--- src/rtl/uart_tx_param.sv ---
// uart_tx_param: UART transmitter with TX FIFO and a per-frame runtime configuration.
// Define UART_TX_CTS_EN to add the cts_n_i flow-control input.
module uart_tx_param #(
  parameter  int DATA_W     = 8,
  parameter  int FIFO_DEPTH = 8,
  localparam int CNT_W      = $clog2(FIFO_DEPTH) + 1
) (
  input  logic              clk,
  input  logic              rst_n,
  output logic              txd_o,
  input  logic              wr_en_i,
  input  logic [DATA_W-1:0] wr_data_i,
  output logic              fifo_full_o,
  output logic [CNT_W-1:0]  fifo_count_o,
  output logic              fifo_ovf_o,
  output logic              tx_mark_o,
  output logic              tx_idle_o,
  input  logic              cfg_en_i,
  input  logic [3:0]        cfg_data_len_i,
  input  logic [1:0]        cfg_parity_i,
  input  logic              cfg_two_stop_i,
  input  logic [15:0]       cfg_baud_div_i,
  input  logic [CNT_W-1:0]  cfg_watermark_i
`ifdef UART_TX_CTS_EN
  ,
  input  logic              cts_n_i
`endif
);

  localparam int PTR_W = $clog2(FIFO_DEPTH);

  localparam logic [2:0] S_IDLE   = 3'd0;
  localparam logic [2:0] S_LOAD   = 3'd1;
  localparam logic [2:0] S_START  = 3'd2;
  localparam logic [2:0] S_DATA   = 3'd3;
  localparam logic [2:0] S_PARITY = 3'd4;
  localparam logic [2:0] S_STOP   = 3'd5;

  // XOR of the first len data bits, seeded with 1 for odd parity.
  function automatic logic frame_parity(input logic [DATA_W-1:0] data,
                                        input logic [3:0] len,
                                        input logic odd);
    logic p;
    p = odd;
    for (int i = 0; i < DATA_W; i++) begin
      p = p ^ (data[i] & (i < int'(len)));
    end
    return p;
  endfunction

  logic [DATA_W-1:0] mem_q [FIFO_DEPTH];
  logic [PTR_W-1:0]  wr_ptr_q, rd_ptr_q;
  logic [CNT_W-1:0]  count_q;
  logic              ovf_q, mark_q;
  logic              empty_s, push_s, pop_s, cts_ok_s, bit_end_s;
  logic [3:0]        len_clamp_s;

  logic [2:0]        state_q, state_d;
  logic [15:0]       baud_q, baud_d, cnt_q, cnt_d;
  logic [3:0]        bit_q, bit_d, len_q, len_d;
  logic [DATA_W-1:0] shift_q, shift_d;
  logic              par_en_q, par_en_d, par_q, par_d;
  logic              two_stop_q, two_stop_d, stop2_q, stop2_d;
  logic              txd_q, txd_d;

`ifdef UART_TX_CTS_EN
  logic [1:0] cts_sync_q;

  // Two-flop synchroniser for the asynchronous clear-to-send input.
  always_ff @(posedge clk or negedge rst_n) begin
    if (!rst_n) cts_sync_q <= 2'b11;
    else        cts_sync_q <= {cts_sync_q[0], cts_n_i};
  end
  assign cts_ok_s = ~cts_sync_q[1];
`else
  assign cts_ok_s = 1'b1;
`endif

  assign fifo_full_o  = (count_q == CNT_W'(FIFO_DEPTH));
  assign empty_s      = (count_q == {CNT_W{1'b0}});
  assign push_s       = wr_en_i & ~fifo_full_o;
  assign pop_s        = (state_q == S_IDLE) & cfg_en_i & ~empty_s & cts_ok_s;
  assign bit_end_s    = (cnt_q == 16'd0);
  assign fifo_count_o = count_q;
  assign fifo_ovf_o   = ovf_q;
  assign tx_mark_o    = mark_q;
  assign tx_idle_o    = (state_q == S_IDLE) & empty_s;
  assign txd_o        = txd_q;

  // FIFO storage; contents are meaningless after reset since the pointers restart.
  always_ff @(posedge clk) begin
    if (push_s) mem_q[wr_ptr_q] <= wr_data_i;
  end

  // FIFO pointers, fill count, overflow pulse and watermark flag.
  always_ff @(posedge clk or negedge rst_n) begin
    if (!rst_n) begin
      wr_ptr_q <= {PTR_W{1'b0}};
      rd_ptr_q <= {PTR_W{1'b0}};
      count_q  <= {CNT_W{1'b0}};
      ovf_q    <= 1'b0;
      mark_q   <= 1'b0;
    end else begin
      if (push_s) wr_ptr_q <= wr_ptr_q + PTR_W'(1);
      if (pop_s)  rd_ptr_q <= rd_ptr_q + PTR_W'(1);
      count_q <= count_q + CNT_W'(push_s) - CNT_W'(pop_s);
      ovf_q   <= wr_en_i & fifo_full_o;
      mark_q  <= (count_q < cfg_watermark_i);
    end
  end

  // Requested data length clamped into 5..DATA_W.
  always_comb begin
    if (cfg_data_len_i < 4'd5)                 len_clamp_s = 4'd5;
    else if (cfg_data_len_i > 4'(DATA_W))      len_clamp_s = 4'(DATA_W);
    else                                       len_clamp_s = cfg_data_len_i;
  end

  // Serial FSM next state; configuration is captured only in LOAD.
  always_comb begin
    state_d    = state_q;
    baud_d     = baud_q;
    cnt_d      = cnt_q;
    bit_d      = bit_q;
    len_d      = len_q;
    shift_d    = shift_q;
    par_en_d   = par_en_q;
    par_d      = par_q;
    two_stop_d = two_stop_q;
    stop2_d    = stop2_q;
    case (state_q)
      S_IDLE: begin
        if (pop_s) begin
          state_d = S_LOAD;
          shift_d = mem_q[rd_ptr_q];
        end else begin
          state_d = S_IDLE;
        end
      end
      S_LOAD: begin
        state_d    = S_START;
        baud_d     = cfg_baud_div_i;
        cnt_d      = cfg_baud_div_i;
        len_d      = len_clamp_s;
        two_stop_d = cfg_two_stop_i;
        par_en_d   = (cfg_parity_i == 2'b01) | (cfg_parity_i == 2'b10);
        par_d      = frame_parity(shift_q, len_clamp_s, cfg_parity_i == 2'b10);
        bit_d      = 4'd0;
        stop2_d    = 1'b0;
      end
      S_START: begin
        if (bit_end_s) begin
          state_d = S_DATA;
          cnt_d   = baud_q;
        end else begin
          cnt_d = cnt_q - 16'd1;
        end
      end
      S_DATA: begin
        if (bit_end_s) begin
          cnt_d   = baud_q;
          shift_d = {1'b0, shift_q[DATA_W-1:1]};
          bit_d   = bit_q + 4'd1;
          if (bit_q == len_q - 4'd1) state_d = par_en_q ? S_PARITY : S_STOP;
          else                       state_d = S_DATA;
        end else begin
          cnt_d = cnt_q - 16'd1;
        end
      end
      S_PARITY: begin
        if (bit_end_s) begin
          state_d = S_STOP;
          cnt_d   = baud_q;
        end else begin
          cnt_d = cnt_q - 16'd1;
        end
      end
      S_STOP: begin
        if (bit_end_s) begin
          cnt_d = baud_q;
          if (two_stop_q & ~stop2_q) begin
            stop2_d = 1'b1;
            state_d = S_STOP;
          end else begin
            state_d = S_IDLE;
          end
        end else begin
          cnt_d = cnt_q - 16'd1;
        end
      end
      default: state_d = S_IDLE;
    endcase
  end

  // Line level decoded from the current state, registered one cycle later.
  always_comb begin
    case (state_q)
      S_START:  txd_d = 1'b0;
      S_DATA:   txd_d = shift_q[0];
      S_PARITY: txd_d = par_q;
      default:  txd_d = 1'b1;
    endcase
  end

  // Serial FSM state registers.
  always_ff @(posedge clk or negedge rst_n) begin
    if (!rst_n) begin
      state_q    <= S_IDLE;
      baud_q     <= 16'd0;
      cnt_q      <= 16'd0;
      bit_q      <= 4'd0;
      len_q      <= 4'd5;
      shift_q    <= {DATA_W{1'b0}};
      par_en_q   <= 1'b0;
      par_q      <= 1'b0;
      two_stop_q <= 1'b0;
      stop2_q    <= 1'b0;
      txd_q      <= 1'b1;
    end else begin
      state_q    <= state_d;
      baud_q     <= baud_d;
      cnt_q      <= cnt_d;
      bit_q      <= bit_d;
      len_q      <= len_d;
      shift_q    <= shift_d;
      par_en_q   <= par_en_d;
      par_q      <= par_d;
      two_stop_q <= two_stop_d;
      stop2_q    <= stop2_d;
      txd_q      <= txd_d;
    end
  end

endmodule

--- config.mk ---
export PLATFORM = asap7
export DESIGN_NAME = uart_tx_param
export DESIGN_NICKNAME = d
export VERILOG_FILES = /design/src/rtl/uart_tx_param.sv
export SDC_FILE = /design/constraint.sdc
export NUM_CORES = 1
export LEC_CHECK = 0
export BUFFER_PORTS_ARGS = -buffer_cell BUFx4_ASAP7_75t_R
export CAP_MARGIN = 25
export CORE_UTILIZATION = 25
export CORNER = TC
export DETAILED_ROUTE_END_ITERATION = 12
export PLACE_DENSITY = 0.43
export SYNTH_ARGS = -nofsm -noshare
export SYNTH_HDL_FRONTEND = slang
export SYNTH_SLANG_ARGS = --single-unit
--- constraint.sdc ---
# times in ps, capacitances in fF
create_clock -name clk -period 370 [get_ports clk]
set_input_delay 55.5 -clock clk [delete_from_list [all_inputs] [get_ports clk]]
set_output_delay 55.5 -clock clk [all_outputs]
set_load 0.5 [all_outputs]
# Word level (Yosys, flattened, before mapping)
# Memories as Yosys holds them, arrays and structs flattened.
# Index checks and enable logic that the tools add are counted.
# op_classes
addsub,7
n_mul,0
n_div,0
n_lt_le_gt_ge,11
n_eq_ne,15
shifts,0
mux,24
bitwise_logic,26
reduce_logical,12
# ops
op,count
16-bit one-hot mux with 2 select lines,1
3-bit 2-to-1 mux,6
3-bit one-hot mux with 6 select lines,1
16-bit zero test,1
3-bit by 4-bit < comparator with 1-bit output (first input constant),4
16-bit 2-to-1 mux,1
8-bit 2-to-1 mux,2
8-bit one-hot mux with 2 select lines,1
16-bit by 1-bit subtractor with 16-bit output (second input constant),1
1-bit bitwise AND,14
4-bit 2-to-1 mux,3
2-bit != test (second input constant),6
1-bit by 4-bit < comparator with 1-bit output (first input constant),2
2-bit by 4-bit < comparator with 1-bit output (first input constant),2
4-bit one-hot mux with 2 select lines,1
2-bit nonzero test,4
1-bit XOR,8
3-bit by 1-bit adder with 3-bit output (second input constant),2
3-bit by 2-bit equality test with 1-bit output (second input constant),2
3-bit equality test (second input constant),2
1-bit 2-to-1 mux,6
3-bit AND reduction,2
4-bit by 1-bit adder with 4-bit output,1
4-bit by 1-bit adder with 4-bit output (second input constant),1
19 further kinds,21
# word_totals
ff_bits,68
latch_bits,0
ramBits,64
mem_bits_ro,0
inputBits,39
output_inout_bits,9
elab_cells,112
mem_count,1
# memory_table
memory,depth,width,read_ports,rd_clocked_by_memory_dff,wr,line,text
mem_q,8,8,1,0,1,51,logic [DATA_W-1:0] mem_q [FIFO_DEPTH];

# Longest topological paths before layout
# Gate-level depths: netlist of the first run.
# logic_depth
word_depth,13
ltp_mapped,10
depth_no_buf,8

# Worst setup path after synthesis of the first run
# Ideal clock, no wire load.
# synth_path
path_kind,flip-flop to flip-flop
start,register state_q[0]
end,"register count_q[2], in the netlist fifo_count_o[2]"
setup_ps,18.9
arrival_ps,322.9
required_time_ps,351.1
path_slack_ps,28.2
stages_incl_launch_ff,11
path_buffers,2
period_less_slack_ps,341.8
cell_sequence,DFFASRHQNx1 BUFx6f INVx5 OR3x1 OR3x1 BUFx6f XNOR2x2 OR2x2 FAx1 XNOR2x2 XNOR2x2
# synth_between
elab_chain_cells,4
# synth_lines
element,line,text
start: declaration,58,"logic [2:0] state_q, state_d;"
start signal: assignment,220,state_q <= state_d;
3-bit zero test,82,assign pop_s = (state_q == S_IDLE) & cfg_en_i & ~empty_s & cts_ok_s;
1-bit bitwise AND (2 in series),82,
4-bit by 1-bit subtractor with 4-bit output,106,count_q <= count_q + CNT_W'(push_s) - CNT_W'(pop_s);
end signal: assignment,100,count_q <= {CNT_W{1'b0}};
end signal: assignment,106,
end: declaration,53,logic [CNT_W-1:0] count_q;
# Every way passes these cells.
# A chain may end at the register's enable or synchronous reset.

# Final worst setup path of the first run
# layout_path
start,"register count_q[0], in the netlist fifo_count_o[0]"
end,output port tx_idle_o
# layout_between
elab_chain_cells,2
# layout_lines
element,line,text
4-bit zero test,80,assign empty_s = (count_q == {CNT_W{1'b0}});
1-bit bitwise AND,87,assign tx_idle_o = (state_q == S_IDLE) & empty_s;
end: declaration,17,"output logic tx_idle_o,"
# Every way passes these cells.

==> results of run 1 <==
## worst reg2reg max path, stage by stage, from the launching register on
cell	delay, ps
DFFASRHQNx1	69
AND3x2	42
AND2x2	25
OR3x1	22
XNOR2x2	39
OR2x2	25
FAx1	23
XNOR2x2	42
XNOR2x2	28
## logic make-up after synthesis
| group | Yosys count |
|---|---|
| other cells | 1 |
| simple gates | 242 |
| flops | 132 |
| xor+xnor | 22 |
| fa+ha+maj | 4 |
| compound gates | 225 |
| buf+inv | 112 |
## Yosys cell counts (all sizes together) (4+ instances only)
master     instances
AND2              13
AND3              20
AND4              15
AND5               4
AO21              94
AOI21             16
BUF               49
DFFASRHQN         68
DFFHQN            64
INV               63
NAND2             73
NAND3              4
NOR2              77
OA21              37
OA211             35
OAI21             32
OR2               10
OR3               22
XNOR2             14
XOR2               8
## power by group
part	leakage, nW	switching [mW]	internal, mW
combinational	58.6	0.219	0.315
sequential	26.2	0.125	0.621
clock	9.15	0.197	0.317
## flip-flops by register name, indices dropped and copies added, names as in the netlist, 3 cells and up
register      cells
mem_q            64
baud_q           16
cnt_q            16
shift_q           8
bit_q             4
fifo_count_o      4
len_q             4
rd_ptr_q          3
state_q           3
wr_ptr_q          3
## per-stage QoR
step | hold WS [ps] | cells
after floorplan | 28.8 | 805
after global placement | 56.5 | 974
after detailed placement | 56.4 | 974
after CTS | 0.222 | 1027
after global routing | 0.0743 | 1033
final | 5.40 | 1033
## final timing paths
kind / end / start / cells past startpoint
max: tx_idle_o / fifo_count_o[0] / 4
min: baud_q[14] / cfg_baud_div_i[14] / 3
max reg2reg: fifo_count_o[2] / fifo_count_o[0] / 8
min reg2reg: baud_q[8] / baud_q[8] / 1
max in group asynchronous: len_q[2] / rst_n / 3
min in group asynchronous: baud_q[6] / rst_n / 3
## routing by layer
metal  GRT usage (%)  vias up  wire length (um)
M6                 0        0                 0
M4              1.69       52                89
M3              10.6      191              1000
M5              1.70        0                59
M2              12.9     3767               945
M1                 -     2685                 -
M7                 0        -                 0
## what timing repair did
| item | 4_1_cts | 5_1_grt |
|---|---|---|
| resized for setup | 0 | 0 |
| hold endpoints to repair | 59 | 24 |
| hold buffers | 21 | 6 |
## cell type report
class                      count  area (um2)
tap                          148        4.32
tie                           68        2.97
multi-input combinational    493        49.9
clock inverter                 8        1.25
fill                        1908         283
timing repair buffer          97        8.84
inverter                      63        2.89
clock buffer                  24        5.35
sequential                   132        44.4
==> results.json, run 1 <==
{
  "status": "finished, final reports clean",
  "crit_fanout": 5,
  "max_stage_delay_ps": 69,
  "ys_ff_latch": 132,
  "required_ps": 315,
  "cts_buffer_depth": 2,
  "synth_compound_area_share_pct": 22.8,
  "worstPathCellList": "AND3x2 -> AND2x2 -> AND4x2 -> BUFx4",
  "worst_pin_slew_ps": 168,
  "path_buf_inv": 1,
  "synth_comb_area_leader": "compound AO/OA/AOI/OAI gates",
  "maxCapViolations": 0,
  "leakagePower_nw": 93.9,
  "hold_viol_final": 0,
  "timing.fmax_mhz": 2920,
  "syn_avg_cell_area_um2": 0.138,
  "synthToLayoutAreaGrowth_pct": 17.9,
  "layout_common_cells": "AO21x1, NOR2x1, NAND2x1",
  "drive_above_1_share_pct": 30.1,
  "cp_data_arrival_time_ps": 287,
  "drt_iter0_markers": 135,
  "slowest_stage": "DFFASRHQNx1",
  "p_per_area_nw_per_um2": 15000,
  "final_common_cell": "AO21x1",
  "critPathLaunchType": "register",
  "post-dp-hpwl_um": 1440,
  "synth_seq_area_share_pct": 43.7,
  "final_cell_area_um2": 120,
  "finalMaxSlewViolations": 0,
  "critical-path-top-delay-family": "simple AND/OR/NAND/NOR gates",
  "synthXorXnorAreaFrac_pct": 3.48,
  "yosysUniqueCellTypes": 47,
  "initial_core_util_pct": 25.3,
  "drc": 0,
  "diodes": 0,
  "syn_area_um2": 102,
  "min_path_type": "input pin to register",
  "synth_top_area_cell": "DFFASRHQNx1",
  "row_count": 74,
  "dr.pass1.iters": 2,
  "synthArstFlopShare_pct": 51.5,
  "placed_cell_area_um2": 111,
  "nets": 912,
  "synth-simple-area-share_pct": 22.1,
  "portBuffers": 47,
  "clk_latency_ps": 89,
  "postCtsSetupBuffers": 0,
  "ir_drop_mv": 4.20,
  "routabilityCongestion": 0.539,
  "synth.top_cell.area_share_pct": 25.3,
  "grt_remaining_overflow": 0,
  "cts_buffers": 17,
  "fp.coreArea_um2": 402,
  "final_core_util_pct": 29.8,
  "crit_type": "register to output pin",
  "synthAdderAreaFrac_pct": 0.588,
  "io_pins": 48,
  "die_w_um": 22.2,
  "synth_area_leaders": "DFFASRHQNx1, DFFHQNx1, AO21x1, NOR2x1, NAND2x1",
  "grt_first_pass_wirelength_um": 3340,
  "htree_num_levels": 4,
  "rsz0062_at_grt": "false",
  "avgRoutedWirePerCell_um": 2.03,
  "cts.sinks": 132,
  "cts.clk_slew.worst_paths_ps": 17,
  "ys_warn_count": 1,
  "slew_headroom_pct": 47.4,
  "routed_wl_um": 2100,
  "syn_inst": 738,
  "grt.total_usage_pct": 5.48,
  "ys.flop_type": "DFFASRHQNx1",
  "root_buffer": "BUFx4",
  "dp_slack_ps": 40.8,
  "finalSetupViolations": 0,
  "period_share_pct": 92.6,
  "period_minus_slack_ps": 343,
  "fp.dieH_um": 22.2,
  "grt_pass1_vias": 6318,
  "power_mw": 1.79,
  "setup_ws_ps": 27.4,
  "dr_total_vias": 6695,
  "worst_clock_skew_ps": 8.30,
  "die-area_um2": 492,
  "cts_tree": "built",
  "setup_tns_ps": 0,
  "via_per_inst": 6.48,
  "grt_max_degree": 60,
  "worst_setup_path_end_kind": "output pin",
  "postRouteAntennaNets": 0,
  "r2r_slack_ps": 35
}
Power figures use the tool's default switching activity.
==> inputs of run 2 (changes only) <==
PLACE_DENSITY = unset   (was 0.43)
==> run 2 against run 1 <==
Effect of this change:
- sequential power is essentially flat
- final cell count shrank 1.1%
- sequential share of layout area grew 0.50 points
- clock power shrank 8.9%
- power shrank 2.7%
- final area shrank 1.3%
- critical path type unchanged
- critical endpoint unchanged
- highest routed layer unchanged
==> results.json, run 2 (synthesized netlist as in run 1, its figures left out) <==
{
  "row_count": 74,
  "nets": 901,
  "slew_headroom_pct": 54.0,
  "cts_tree": "built",
  "fin_cells": 1022,
  "cts_buffers": 17,
  "initial_core_util_pct": 25.3,
  "clk_latency_ps": 86,
  "top_register": "mem_q",
  "grt_pass1_vias": 6115,
  "diodes": 0,
  "dp.cells": 973,
  "min_path_type": "input pin to register",
  "die_w_um": 22.2,
  "via_per_inst": 6.68,
  "htree_num_levels": 4,
  "drc": 0,
  "placed_cell_area_um2": 112,
  "drive_above_1_share_pct": 29.2,
  "die-area_um2": 492,
  "postRouteAntennaNets": 0,
  "rsz0062_at_grt": "false",
  "root_buffer": "BUFx4",
  "crit_fanout": 5,
  "io_pins": 48,
  "dr_total_vias": 6824,
  "period_minus_slack_ps": 339,
  "critPathLaunchType": "register",
  "largest_register_ffs": 64,
  "grt_remaining_overflow": 0,
  "required_ps": 315,
  "holdBufCountCts": 9,
  "final_common_cell": "AO21x1",
  "post-dp-hpwl_um": 1330,
  "cts.sinks": 132,
  "worst_clock_skew_ps": 5.48,
  "routed_wl_um": 1980,
  "power_mw": 1.75,
  "postCtsSetupBuffers": 0,
  "dr.pass1.iters": 4,
  "finalSetupViolations": 0,
  "timing.fmax_mhz": 2950,
  "period_share_pct": 91.7,
  "hold_viol_final": 0,
  "finalMaxSlewViolations": 0,
  "portBuffers": 47,
  "cts-resized-gates": 0,
  "biggestRegsByFlops": "mem_q x64, baud_q x16, cnt_q x16",
  "avgRoutedWirePerCell_um": 1.93,
  "drt_iter0_markers": 131,
  "fp.coreArea_um2": 402,
  "worst_setup_path_end_kind": "output pin",
  "fillers": 1804,
  "layout_common_cells": "AO21x1, NOR2x1, NAND2x1",
  "status": "finished, final reports clean",
  "setup_tns_ps": 0,
  "grt_max_degree": 53,
  "grt_first_pass_wirelength_um": 3090,
  "crit_type": "register to output pin",
  "routabilityCongestion": 0.559,
  "p_per_area_nw_per_um2": 14700,
  "cts_buffer_depth": 2,
  "synthToLayoutAreaGrowth_pct": 16.3,
  "cts.clk_slew.worst_paths_ps": 16,
  "leakagePower_nw": 92.5,
  "final_cell_area_um2": 118,
  "grt.total_usage_pct": 4.99,
  "fp.dieH_um": 22.2,
  "ir_drop_mv": 3.82,
  "worst_pin_slew_ps": 147,
  "maxCapViolations": 0,
  "cp_data_arrival_time_ps": 284
}
==> run 2: cell types whose count changed in the layout (fill, tap and decap cells not counted), moves of 2 or more <==
cell	previous run	this run
BUFx3	22	18
INVx3	1	4
BUFx6f	1	3
CKINVDCx5p33	2	0
BUFx2	27	18
BUFx8	2	0
==> run 2: area by class of cell <==
cell class	instances	area (um2)	area share [%]
clock buffer	24	4.86	4.10
clock inverter	8	0.729	0.616
inverter	63	2.89	2.44
multi-input combinational	493	49.9	42.2
sequential	132	44.4	37.6
tap	148	4.32	3.65
tie	68	2.97	2.51
timing repair buffer	86	8.25	6.97
==> run 2: worst paths after layout <==
path | startpoint | slack, ps | depth (start not counted) | endpoint
min in group asynchronous | rst_n | 19 | 3 | baud_q[4]
worst min-delay path | cfg_baud_div_i[4] | 6 | 3 | baud_q[4]
max in group asynchronous | rst_n | 242 | 4 | fifo_count_o[1]
worst min register to register | baud_q[11] | 55 | 1 | baud_q[11]
worst max register to register | state_q[2] | 35 | 8 | fifo_count_o[2]
worst max-delay path | fifo_count_o[0] | 31 | 4 | tx_idle_o
==> run 2: power breakdown <==
group	internal [mW]	total [mW]	leakage, nW	switching [mW]
registers	0.621	0.748	26.2	0.127
logic	0.313	0.530	58.3	0.217
clock network	0.282	0.468	8.10	0.186
total	1.22	1.75	92.5	0.529
==> run 2: stage by stage <==
step / setup slack, ps / hold WS [ps] / util, %
finish: 30.8 / 5.83 / 29.4
global route: 17.7 / 0.490 / 29.4
CTS: 25.3 / 0.173 / 29.3
detailed placement: 39.7 / 56.3 / 27.7
global placement: 41.7 / 55.6 / 27.7
floorplan: 28.2 / 28.8 / -
==> run 2: worst max-delay path, cell delays in order (launching register included) <==
cell         delay [ps]
DFFASRHQNx1          70
AND3x2               42
AND2x2               25
AND4x2               36
BUFx4                25
==> run 2: routing by layer <==
layer,up-vias,wire [um],global-route usage (%)
M2,3872,852,11.5
M4,46,138,2.03
M7,-,0,0
M5,0,37,1.12
M6,0,0,0
M1,2664,-,-
M3,242,947,9.76
==> inputs of run 3 (changes only) <==
CORE_ASPECT_RATIO = 1.75   (was unset)
==> run 3 against run 2 <==
Effect of this change:
- clock skew is 2.5 ps higher
- wire length is 0.56% lower
- fmax is 1.6% higher
- combinational power is 0.8% lower
- die area is 0.64% higher
- sequential share of layout area is 0.89 points lower
- clock power is 27% higher
- non-clock buffer count is 19 lower
- global-route usage hardly changed
- register-to-register slack hardly changed
- critical path depth is 4 higher
- critical endpoint is now fifo_count_o[2]
- largest power group unchanged
- highest routed layer unchanged
==> results.json, run 3 (synthesized netlist as in run 1, its figures left out) <==
{
  "dr.pass1.iters": 4,
  "critPathCapture": "fifo_count_o[2]",
  "grt_pass1_vias": 6124,
  "biggestRegsByFlops": "mem_q x64, baud_q x16, cnt_q x16",
  "power_mw": 1.87,
  "layout_common_cells": "AO21x1, NOR2x1, NAND2x1",
  "drive_above_1_share_pct": 27.6,
  "hold_viol_final": 0,
  "dr_total_vias": 6540,
  "final_core_util_pct": 30.2,
  "top_register": "mem_q",
  "leakagePower_nw": 93.9,
  "final_cell_area_um2": 121,
  "die_w_um": 17.2,
  "p_per_area_nw_per_um2": 15400,
  "routabilityCongestion": 0.526,
  "crit_top_cell": "XNOR2x2",
  "grt_first_pass_wirelength_um": 3130,
  "drt_iter0_markers": 123,
  "path_buf_inv": 1,
  "maxCapViolations": 0,
  "htree_num_levels": 4,
  "fp.dieH_um": 28.7,
  "diodes": 0,
  "slowest_stage": "DFFASRHQNx1",
  "postCtsSetupBuffers": 0,
  "io_pins": 48,
  "holdBufCountCts": 0,
  "grt.total_usage_pct": 4.94,
  "crit_fanout": 6,
  "cts_tree": "built",
  "worst_setup_path_end_kind": "register",
  "worst_clock_skew_ps": 8.00,
  "grt_max_degree": 69,
  "placed_cell_area_um2": 113,
  "clk_latency_ps": 80,
  "wl_m4_um": 112,
  "critPathLaunchType": "register",
  "post-dp-hpwl_um": 1430,
  "cp_data_arrival_time_ps": 392,
  "rr_endpoint": "fifo_count_o[2]",
  "critical-path-top-delay-family": "simple AND/OR/NAND/NOR gates",
  "cts.sinks": 132,
  "ir_drop_mv": 5.44,
  "rsz0062_at_grt": "false",
  "status": "finished, final reports clean",
  "wl_m2_um": 723,
  "timing.fmax_mhz": 2990,
  "fp.coreArea_um2": 402,
  "cts.clk_slew.worst_paths_ps": 13,
  "r2r_slack_ps": 36,
  "required_ps": 428,
  "largest_register_ffs": 64,
  "worstPathCellList": "INVx5 -> OR3x1 -> OR3x1 -> XNOR2x2 -> OR2x2 -> FAx1 -> XNOR2x2 -> XNOR2x2",
  "final_common_cell": "AO21x1",
  "grt_remaining_overflow": 0,
  "finalSetupViolations": 0,
  "setup_tns_ps": 0,
  "wl_m3_um": 1070,
  "drc": 0,
  "root_buffer": "BUFx8",
  "crit_cells": 8,
  "max_stage_delay_ps": 71,
  "avgRoutedWirePerCell_um": 1.87,
  "slew_headroom_pct": 39.6,
  "period_minus_slack_ps": 334,
  "period_share_pct": 90.3,
  "min_path_type": "input pin to asynchronous set/reset pin",
  "portBuffers": 47,
  "crit_start": "state_q[2]",
  "nets": 882,
  "holdWs_ps": 1.87,
  "reg2reg_depth": 8,
  "row_count": 98,
  "synthToLayoutAreaGrowth_pct": 19.2,
  "routed_wl_um": 1960,
  "cts_buffers": 17,
  "worst_pin_slew_ps": 193,
  "postRouteAntennaNets": 0,
  "cts-resized-gates": 0,
  "via_per_inst": 6.22,
  "cts_buffer_depth": 2,
  "crit_type": "register to register",
  "finalMaxSlewViolations": 0,
  "initial_core_util_pct": 25.3,
  "die-area_um2": 495,
  "worstReg2RegStart": "state_q[2]"
}
## run 3: cell types whose count changed in the layout (fill, tap and decap cells not counted), moves of 2 or more
cell,change
BUFx10,-17
BUFx16f,+16
BUFx2,-18
BUFx4,-2
CKINVDCx5p33,+5
INVx3,-2
## run 3: how the worst min path moves through the flow
| stage | endpoint | depth (start not counted) |
|---|---|---|
| finish | cnt_q[6] | 1 |
| floorplan | len_q[0] | 0 |
| detailed placement | baud_q[8] | 1 |
| global route | fifo_ovf_o | 2 |
| global placement | baud_q[11] | 1 |
| CTS | fifo_ovf_o | 2 |
## run 3: worst register-to-register path: stages, from the launching register on
cell	delay (ps)
DFFASRHQNx1	71
INVx5	14
OR3x1	39
OR3x1	38
XNOR2x2	32
OR2x2	25
FAx1	24
XNOR2x2	42
XNOR2x2	28
## run 3: area by class of cell
type                            instances  area (um2)
Fill cell                            1771         280
Multi-Input combinational cell        493        49.9
Sequential cell                       132        44.4
Timing Repair Buffer                   67        6.72
Clock buffer                           20        6.07
Tap cell                              196        5.72
Tie cell                               68        2.97
Inverter                               63        2.89
Clock inverter                         12        2.52
## run 3: metrics by stage
stage | instances | setup WS, ps
floorplan | 805 | 28.2
global placement | 1019 | 41.6
detailed placement | 1019 | 36.6
CTS | 1051 | 33.9
global route | 1051 | 22.1
finish | 1051 | 36.0
## run 3: metal layers
metal | GRT usage [%] | vias up | part of all wire (%)
M2 | 9.93 | 3650 | 37
M3 | 10.8 | 231 | 54
M4 | 1.51 | 34 | 5.7
M5 | 1.74 | 0 | 3.1
M7 | 0 | - | 0
M6 | 0 | 0 | 0
M1 | - | 2625 | -
## run 3: power breakdown
part           internal, mW  switching, mW
clock network         0.368          0.225
registers             0.622          0.127
logic                 0.310          0.216
